`config.mk`:
```
export PLATFORM = asap7
export DESIGN_NAME = config_arbiter_flat
export DESIGN_NICKNAME = d
export VERILOG_FILES = /design/src/rtl/config_arbiter_if.sv /design/src/rtl/config_arbiter.sv /design/src/flat_wrapper.sv
export SDC_FILE = /design/constraint.sdc
export NUM_CORES = 1
export LEC_CHECK = 0
export ABC_AREA = 0
export BUFFER_PORTS_ARGS = -buffer_cell BUFx2_ASAP7_75t_R
export CAP_MARGIN = 5
export CORE_MARGIN = 2
export CORE_UTILIZATION = 46
export CORNER = TC
export DETAILED_ROUTE_END_ITERATION = 10
export GPL_ROUTABILITY_DRIVEN = 0
export GPL_TIMING_DRIVEN = 0
export HOLD_SLACK_MARGIN = 8.0
export PLACE_DENSITY_LB_ADDON = 0.05
export SETUP_SLACK_MARGIN = 15.0
export SYNTH_ARGS = -nofsm -noshare
export SYNTH_HDL_FRONTEND = slang
export SYNTH_SLANG_ARGS = --single-unit
export TNS_END_PERCENT = 100
```
`constraint.sdc`:
```
# times in ps, capacitances in fF
create_clock -name clk -period 325 [get_ports clk]
set_clock_uncertainty 5 [all_clocks]
set_input_delay 65 -clock clk [delete_from_list [all_inputs] [get_ports clk]]
set_output_delay 65 -clock clk [all_outputs]
set_load 0.5 [all_outputs]
```
`src/rtl/config_arbiter_if.sv`:
```
// rtl/config_arbiter_if.sv - config write bus interface
//
// Purpose: carries one config write (addr, data, valid) from a single master
//          to a config splitter / decoder.
// Signals:
//   addr   ADDR_WIDTH  write address
//   data   DATA_WIDTH  write data
//   valid  1           one-cycle write strobe
// Modports: m (driver), s (receiver)
interface config_i #(
  parameter int ADDR_WIDTH = 32,
  parameter int DATA_WIDTH = 64
);
  logic [ADDR_WIDTH-1:0] addr;
  logic [DATA_WIDTH-1:0] data;
  logic                  valid;

  modport m (output addr, output data, output valid);
  modport s (input addr, input data, input valid);
endinterface

```
`src/rtl/config_arbiter.sv`:
```
// rtl/config_arbiter.sv - round-robin arbiter sharing one config write bus
//
// Purpose: accepts writes from NUM_REQUESTERS masters with round-robin
//          priority, registers the winner onto a single config_i master port
//          and enforces MIN_GAP idle cycles after each issued write.
// Ports:
//   clk        in   1                        clock
//   rst_n      in   1                        async assert, active-low reset
//   req_valid  in   NUM_REQUESTERS           per-requester write request
//   req_ready  out  NUM_REQUESTERS           per-requester accept (one-hot/zero)
//   req_addr   in   NUM_REQUESTERS*ADDR_WIDTH per-requester address
//   req_data   in   NUM_REQUESTERS*DATA_WIDTH per-requester data
//   out        config_i.m                    arbitrated write (addr, data, valid)
//   grant_idx  out  IDX_W                    requester behind current out.valid
//   busy       out  1                        out.valid high or gap pending
module config_arbiter #(
  parameter int NUM_REQUESTERS = 2,
  parameter int ADDR_WIDTH     = 32,
  parameter int DATA_WIDTH     = 64,
  parameter int MIN_GAP        = 0,
  localparam int IDX_W         = (NUM_REQUESTERS > 1) ? $clog2(NUM_REQUESTERS) : 1
) (
  input  logic                                       clk,
  input  logic                                       rst_n,
  input  logic [NUM_REQUESTERS-1:0]                  req_valid,
  output logic [NUM_REQUESTERS-1:0]                  req_ready,
  input  logic [NUM_REQUESTERS-1:0][ADDR_WIDTH-1:0]  req_addr,
  input  logic [NUM_REQUESTERS-1:0][DATA_WIDTH-1:0]  req_data,
  config_i.m                                         out,
  output logic [IDX_W-1:0]                           grant_idx,
  output logic                                       busy
);

  localparam int GAP_W = (MIN_GAP > 0) ? $clog2(MIN_GAP + 1) : 1;

  logic [IDX_W-1:0] last_grant;
  logic [GAP_W-1:0] gap_cnt;
  logic [IDX_W-1:0] cand;
  logic [IDX_W-1:0] winner;
  logic             found;
  logic             grant_ok;

  // Search starts one past the previous winner so every continuously
  // requesting master is served once per NUM_REQUESTERS grants.
  always_comb begin
    cand   = '0;
    winner = '0;
    found  = 1'b0;
    for (int k = 1; k <= NUM_REQUESTERS; k++) begin
      cand = IDX_W'((int'(last_grant) + k) % NUM_REQUESTERS);
      if (!found && req_valid[cand]) begin
        found  = 1'b1;
        winner = cand;
      end
    end
  end

  // Eligibility looks only at the registered gap count, so a request that
  // shows up as the count reaches zero waits for the following cycle.
  // rst_n is included so req_ready is low for the whole reset assertion.
  assign grant_ok = rst_n && (gap_cnt == '0) && found;

  always_comb begin
    req_ready = '0;
    for (int i = 0; i < NUM_REQUESTERS; i++) begin
      req_ready[i] = grant_ok && (winner == IDX_W'(i));
    end
  end

  always_ff @(posedge clk or negedge rst_n) begin
    if (!rst_n) begin
      out.valid  <= 1'b0;
      out.addr   <= '0;
      out.data   <= '0;
      grant_idx  <= '0;
      gap_cnt    <= '0;
      last_grant <= IDX_W'(NUM_REQUESTERS - 1);
    end else begin
      out.valid <= grant_ok;
      if (grant_ok) begin
        out.addr   <= req_addr[winner];
        out.data   <= req_data[winner];
        grant_idx  <= winner;
        last_grant <= winner;
        gap_cnt    <= GAP_W'(MIN_GAP);
      end else if (gap_cnt != '0) begin
        gap_cnt <= gap_cnt - GAP_W'(1);
      end
    end
  end

  assign busy = out.valid || (gap_cnt != '0);

endmodule

```
`src/flat_wrapper.sv`:
```
// flat-port wrapper written by rule: the top's interface ports become plain ports
module config_arbiter_flat 
#(
  parameter int NUM_REQUESTERS = 2,
  parameter int ADDR_WIDTH     = 32,
  parameter int DATA_WIDTH     = 64,
  parameter int MIN_GAP        = 0,
  localparam int IDX_W         = (NUM_REQUESTERS > 1) ? $clog2(NUM_REQUESTERS) : 1
)
  (clk, rst_n, req_valid, req_ready, req_addr, req_data, grant_idx, busy, out_addr, out_data, out_valid);
  config_i #(.ADDR_WIDTH(ADDR_WIDTH), .DATA_WIDTH(DATA_WIDTH)) out_i ();
  input  logic clk;
  input  logic rst_n;
  input  logic [NUM_REQUESTERS-1:0] req_valid;
  output logic [NUM_REQUESTERS-1:0] req_ready;
  input  logic [NUM_REQUESTERS-1:0][ADDR_WIDTH-1:0] req_addr;
  input  logic [NUM_REQUESTERS-1:0][DATA_WIDTH-1:0] req_data;
  output logic [IDX_W-1:0] grant_idx;
  output logic busy;
  output wire logic [$bits(out_i.addr)-1:0] out_addr;
  output wire logic [$bits(out_i.data)-1:0] out_data;
  output wire logic [$bits(out_i.valid)-1:0] out_valid;
  assign out_addr = out_i.addr;
  assign out_data = out_i.data;
  assign out_valid = out_i.valid;
  config_arbiter #(.NUM_REQUESTERS(NUM_REQUESTERS), .ADDR_WIDTH(ADDR_WIDTH), .DATA_WIDTH(DATA_WIDTH), .MIN_GAP(MIN_GAP)) u_core (.clk(clk), .rst_n(rst_n), .req_valid(req_valid), .req_ready(req_ready), .req_addr(req_addr), .req_data(req_data), .out(out_i), .grant_idx(grant_idx), .busy(busy));
endmodule
```
## After elaboration in Yosys (flattened, before gate mapping)

Index checks and enable logic that the tools add are counted.

- Register bits: 100
- Input port bits: 196
- Output and inout port bits: 101

- Add/subtract/negate cells: 3
- $lt $le $gt $ge: 3
- Muxes and demuxes: 14
- Bitwise gates (word level): 2
- Reduce and logical (&&, ||, !) cells: 7

Operators with widths:

| cell | count |
|---|---|
| 2-to-1 mux 64 bit | 2 |
| 2-to-1 mux 32 bit | 2 |
| 2-to-1 mux 1 bit | 10 |
| < comparator 1 x 2 -> 1 bit (second input constant) | 3 |
| logical AND 1 bit | 5 |
| adder 1 bit (second input constant) | 2 |
| inverter 1 bit | 2 |
| logical NOT 1 bit | 1 |
| logical OR 1 bit | 1 |
| subtractor 1 bit (second input constant) | 1 |

## Depth between registers and ports, before layout

Gate-level depths: netlist (run 1).

- Depth in word-level cells: 9
- Gate-level depth with buffers: 6

## Worst setup path after synthesis (run 1)

OpenSTA, ideal clock, no wires.

- Kind: register -> output
- Start point: reg u_core.last_grant
- End point: out req_ready[1]
- Data arrival time: 176.7 ps
- Required time: 255.0 ps
- Setup slack: 78.3 ps
- Cell stages (with the launch flop): 5
- Buffers on the path: 2
- Path through: DFFASRHQNx1 -> OA21x2 -> AND2x2 -> BUFx3 -> BUFx6f

- Longest elaborated chain between the ends: 9
- Elaborated cells on any way between the ends: 14
- Classes of those cells: 2 x add/sub; 8 x mux; 4 x reduce/logical

RTL lines:

| what | line | source |
|---|---|---|
| from (decl) | config_arbiter.sv:36 | `logic [IDX_W-1:0] last_grant;` |
| from (signal assigned) | config_arbiter.sv:77 | `last_grant <= IDX_W'(NUM_REQUESTERS - 1);` |
| from (signal assigned) | config_arbiter.sv:84 | `last_grant <= winner;` |
| adder 1 bit | config_arbiter.sv:50 | `cand = IDX_W'((int'(last_grant) + k) % NUM_REQUESTERS);` |
| 2-to-1 mux 1 bit (not written as such) (2 in series) | config_arbiter.sv:51 | `if (!found && req_valid[cand]) begin` |
| 2-to-1 mux 1 bit | config_arbiter.sv:51 |  |
| logical NOT 1 bit | config_arbiter.sv:51 |  |
| logical AND 1 bit | config_arbiter.sv:51 |  |
| 2-to-1 mux 1 bit | config_arbiter.sv:51 |  |
| logical AND 1 bit | config_arbiter.sv:61 | `assign grant_ok = rst_n && (gap_cnt == '0) && found;` |
| logical AND 1 bit * | config_arbiter.sv:66 | `req_ready[i] = grant_ok && (winner == IDX_W'(i));` |
| to (decl) | flat_wrapper.sv:15 | `output logic [NUM_REQUESTERS-1:0] req_ready;` |

Every way passes the cells marked *; elsewhere a longest branch is shown, timed or not. The select of a mux whose other input is x is not followed.

## Worst setup path after layout (run 1)

Ends and elaborated chain as after synthesis.

==> results of run 1 <==
[worst max-delay path: stages (launching register included)]
cell,delay (ps)
DFFASRHQNx1,66
OA21x2,32
AND2x4,23
BUFx6f,21
BUFx2,20
[path summary, 6_finish.rpt]
kind                            cells after the start  slack, ps             endpoint
worst min-delay path                                2         15  u_core.out.data[22]
worst min register to register                      2         64     u_core.grant_idx
min in group asynchronous                           2         23  u_core.out.addr[15]
max in group asynchronous                           3        244    u_core.last_grant
worst max-delay path                                4         25         req_ready[1]
worst max register to register                      7         43  u_core.out.addr[28]
[synth_stat cells, drive strengths merged]
master,number
AO21,21
OAI21,2
AND2,22
INV,100
AO222,76
TIEHI,1
OA21,1
OR2,1
AND3,1
BUF,33
DFFASRHQN,99
OA22,20
AOI21,1
[flip-flops by register name, summed over array words and instances, names as in the netlist]
register	count
u_core.out.data	64
u_core.last_grant	1
u_core.grant_idx	1
u_core.out.valid	1
u_core.out.addr	32
[what timing repair did]
action	4_1_cts	5_1_grt
setup buffers	6	0
hold endpoints to repair	24	0
hold buffers	2	0
setup endpoints to repair	71	0
resized for setup	4	0
[cell type report]
class / instances / share of cell area
Timing Repair Buffer: 308 / 0.2440
Sequential cell: 99 / 0.3833
Tie cell: 99 / 0.04422
Buffer: 31 / 0.02516
Clock inverter: 1 / 0.001042
Multi-Input combinational cell: 145 / 0.2116
Clock buffer: 15 / 0.02025
Inverter: 100 / 0.04482
Tap cell: 86 / 0.02561
[power by group]
group | internal [mW] | switching (mW) | leakage [nW] | total, mW
clock | 0.117 | 0.117 | 2.74 | 0.233
combinational | 0.175 | 0.130 | 44.2 | 0.304
sequential | 0.372 | 0.0170 | 17.4 | 0.389
total | 0.663 | 0.263 | 64.3 | 0.926
[routing by layer]
metal | global-route usage | vias up
M4 | 0.07332 | 202
M3 | 0.1822 | 604
M6 | 0 | 0
M1 | - | 2104
M7 | 0 | -
M5 | 0.09014 | 0
M2 | 0.1837 | 3010
[cell usage in the layout, fill, tap and decap left out]
cell | synthesis | layout
BUFx16f | 0 | 2
BUFx6f | 2 | 2
OA22x2 | 20 | 20
BUFx24 | 0 | 2
OR2x2 | 1 | 1
BUFx10 | 0 | 5
INVx1 | 99 | 99
INVx5 | 0 | 1
AND3x1 | 1 | 1
BUFx3 | 5 | 10
AOI21x1 | 1 | 1
DFFASRHQNx1 | 99 | 99
BUFx4 | 0 | 9
BUFx8 | 0 | 1
AND2x4 | 1 | 2
OAI21x1 | 2 | 2
INVx2 | 1 | 1
TIEHIx1 | 1 | 99
OA21x2 | 1 | 1
AO21x1 | 21 | 21
AND2x2 | 21 | 20
BUFx2 | 26 | 323
AO222x2 | 76 | 76
[cells by family after synthesis]
family                 count (synthesis)  share of synthesized area
buffers and inverters                133                     0.1075
AO/OA/AOI/OAI                        121                     0.2836
flip-flops                            99                     0.5752
AND/OR/NAND/NOR                       24                    0.03307
other                                  1                  0.0006704
==> qor.csv, run 1 <==
stage;metric;value;unit
placement;io_buffers;296;
global_route;overflow;0;
setup_path;critPathRequiredTime;255;ps
pwr;power;926.3;µW
cts;clock_latency;65;ps
setup_path;arrival;230;ps
run_status;status;completed;
pwr;vdd_drop_max;4031;µV
routing;drt-pass1-iter-count;5;
cts;cts_root_buf;BUFx4;
synth;yosysWarnings;1;
layout;fin_area;97.92;µm²
setup_path;path_max_fanout;10;
pwr;p_leak;64.31;nW
routing;dr_wl_m3;914;µm
layout;syn2layout_area_growth;50.08;%
hold_path;worstHoldStart;req_data[86];
synth;synth_area_leader_cell;DFFASRHQNx1;
synth;yosysTopAreaCellShare;0.5752;
pwr;power_density;9460;nW/µm²
layout;final_util;0.7132;
global_route;grt_pass1_vias;5755;
sta;max-slew-margin-rel;0.6789;
routing;drc_errors;0;
global_route;grt_max_degree;41;
routing;dr_total_vias;5920;
routing;wire_per_inst;2.555;µm
layout;ff_latch_area;37.53;µm²
cts;ctsHtreeMaxLevel;3;
sta;hold_slack;14.97;ps
setup_path;rr_startpoint;u_core.last_grant;
layout;antenna_cells;0;
hold_path;hp-class;in2reg;
placement;placed_area;94.51;µm²
die;start_util;0.4752;
sta;fmax;3337;MHz
routing;wl_m4;379;µm
layout;layout.cells.non_filler;884;
global_route;track_usage;0.1051;
routing;drt_wl_total;2259;µm
die;dieArea;253.1;µm²
routing;routedLengthm2;631;µm
die;core;137.3;µm²
cts;cts_sinks;99;
routing;drt_iter0_drc;178;
cts;cts_tree;built;
layout;nNetsFinal;989;
placement;pre_cts_slack;-89.77;ps
die;rows;43;
placement;placed_cells;860;
setup_path;crit_start;u_core.last_grant;
routing;topRoutingLayerUsed;M5;
die;die_x;15.91;µm
setup_path;end_kind;output port;
job;drv_cap;0;
synth;synth.cell_area;65.25;µm²
sta;finalSetupViolCount;0;
synth;seq_area_frac_synth;0.5752;
routing;via_per_inst;6.697;
layout;num-fill-cells;738;
sta;setup_ws;25.30;ps
die;io_pins;297;
synth;ys_types;17;
layout;multiInputGateArea;20.72;µm²
global_route;grt_pass1_wl;3237;µm
cts;clk_path_buf_depth;2;
sta;drv_slew;0;
cts;clkTransAtPathRegs;28;ps
setup_path;path_class;reg2out;
sta;rsz0062_at_grt;no;
routing;postRouteAntennaNets;0;
synth;ys_ff_latch;99;
die;dieHeight;15.91;µm
setup_path;start_kind;flip-flop;
synth;syn_area_per_cell;0.1726;µm²
layout;drive_gt1_frac;0.5965;
placement;place_hpwl;1833;µm
sta;worst-slew-pin-transition;102.8;ps
synth;syn-instance-count;378;
sta;post-route-period-util;0.9222;
sta;setup_tns;0;ps
synth;synth.area.top_cells;DFFASRHQNx1, AO222x2, INVx1;
sta;hold_viol;0;
sta;fin_crit;299.7;ps
cts;cts_made_buffers;9;
(Power assumes the default switching activity.)
==> run 2: changes to the inputs <==
- CELL_PAD_IN_SITES_DETAIL_PLACEMENT: unset -> 1
- CELL_PAD_IN_SITES_GLOBAL_PLACEMENT: unset -> 2
- CORE_UTILIZATION: 46 -> 28
==> run 2 against run 1 <==
Against the previous run:
- clock power decreased by 18%
- core utilization fell by 28 points
- sequential power is essentially flat
- largest cell class unchanged
- critical path type is now in2out
==> qor.csv, run 2 (synthesized netlist as in run 1, its figures left out) <==
stage;metric;value;unit
routing;postRouteAntennaNets;0;
cts;ctsHtreeMaxLevel;3;
sta;max-slew-margin-rel;0.5719;
cts;cts_sinks;99;
layout;syn2layout_area_growth;50.43;%
sta;fmax;3238;MHz
setup_path;max_stage_delay;29;ps
routing;wire_per_inst;2.772;µm
sta;fin_crit;308.9;ps
routing;drt-pass1-iter-count;3;
die;start_util;0.2896;
layout;num-fill-cells;1501;
sta;post-route-period-util;0.9504;
setup_path;path_class;in2out;
cts;cts_root_buf;BUFx4;
layout;largest_reg_flops;64;
routing;drt_iter0_drc;158;
die;dieArea;371.1;µm²
global_route;use_m2;0.1441;
setup_path;path_buf_inv;5;
placement;pre_cts_slack;-102.3;ps
setup_path;end_kind;output port;
setup_path;crit_chain;BUFx12f -> BUFx16f -> BUFx24 -> OAI21x1 -> INVx2 -> AND2x6 -> BUFx6f;
cts;clkTransAtPathRegs;31;ps
cts;cts_tree;built;
layout;nNetsFinal;995;
cts;cts_made_buffers;9;
layout;final_util;0.4356;
layout;reg.largest.list;u_core.out.data: 64 flops, u_core.out.addr: 32 flops;
setup_path;start_kind;input port;
routing;drc_errors;0;
placement;place_hpwl;2060;µm
layout;regMostFlops;u_core.out.data;
job;drv_cap;0;
placement;io_buffers;296;
die;dieHeight;19.26;µm
global_route;m4_usage;0.05090;
setup_path;critPathRequiredTime;255;ps
sta;rsz0062_at_grt;yes;
global_route;track_usage;0.07927;
global_route;grt_max_degree;43;
setup_path;critPathSlowestCell;AND2x6;
global_route;grt_pass1_vias;5871;
pwr;power_density;9005;nW/µm²
cts;clk_path_buf_depth;2;
pwr;p_leak;63.34;nW
layout;antenna_cells;0;
layout;final_common_cell;BUFx2;
pwr;vdd_drop_max;2261;µV
sta;drv_slew;0;
sta;finalSetupViolCount;0;
routing;drt_wl_total;2531;µm
die;die_x;19.26;µm
setup_path;path_max_fanout;42;
die;core;225.3;µm²
run_status;status;completed;
global_route;overflow;0;
setup_path;cp_top_family;buffers and inverters;
layout;final_cell_mix;BUFx2, INVx1, DFFASRHQNx1, TIEHIx1, AO222x2;
sta;worst-slew-pin-transition;137.0;ps
hold_path;hp-class;in2reg;
die;io_pins;297;
global_route;m3_usage;0.1312;
routing;dr_total_vias;5832;
global_route;grt_busiest_layer;M2;
setup_path;arrival;239;ps
die;rows;55;
global_route;grt_pass1_wl;3569;µm
sta;hold_viol;0;
routing;via_per_inst;6.388;
layout;drive_gt1_frac;0.5990;
sta;setup_ws;16.12;ps
pwr;power;883.8;µW
cts;clock_latency;65;ps
run 2: timing repair:
item | CTS | global route
setup buffers | 5 | 4
gates resized for setup | 9 | 1
pin swaps | 1 | 0
cloned | 1 | 0
hold buffers | 2 | 4
endpoints found under the setup margin | 71 | 2
hold endpoints to repair | 30 | 4
run 2: area by class of cell:
class | instances | area, µm² | share of cell area
Sequential cell | 99 | 37.53 | 0.3824
Timing Repair Buffer | 314 | 24.00 | 0.2445
Multi-Input combinational cell | 145 | 20.75 | 0.2114
Inverter | 100 | 4.389 | 0.04471
Tie cell | 99 | 4.330 | 0.04412
Tap cell | 110 | 3.208 | 0.03268
Buffer | 31 | 2.464 | 0.02510
Clock buffer | 11 | 1.166 | 0.01188
Clock inverter | 4 | 0.3208 | 0.003268
run 2: metal layers:
| metal | wire [µm] | part of all wire |
|---|---|---|
| M2 | 829 | 0.33 |
| M3 | 979 | 0.39 |
| M4 | 327 | 0.13 |
| M5 | 395 | 0.16 |
| M6 | 0 | 0 |
| M7 | 0 | 0 |
run 2: power breakdown:
group	internal, mW	switching [mW]
combinational	0.175	0.130
sequential	0.372	0.0170
clock	0.0690	0.121
run 2: path summary, 6_finish.rpt:
kind | cells past startpoint | slack (ps) | start | to
worst max-delay path | 7 | 16 | rst_n | req_ready[0]
worst min-delay path | 2 | 14 | req_addr[55] | u_core.out.addr[23]
worst max register to register | 7 | 46 | u_core.last_grant | u_core.out.data[3]
worst min register to register | 2 | 65 | u_core.grant_idx | u_core.grant_idx
max in group asynchronous | 3 | 239 | rst_n | u_core.last_grant
min in group asynchronous | 3 | 19 | rst_n | u_core.out.data[27]
run 2: metrics by stage:
| step | cell area (µm²) | cells | setup TNS (ps) | hold WS, ps |
|---|---|---|---|---|
| after CTS | 97.48 | 905 | 0 | 11.29 |
| after detailed placement | 95.09 | 884 | -6337 | 65.53 |
| final | 98.15 | 913 | 0 | 13.81 |
| after global routing | 98.15 | 913 | 0 | 8.008 |
| after global placement | 94.32 | 882 | -22763 | 65.61 |
| after floorplan | 69.53 | 476 | 0 | 33.33 |
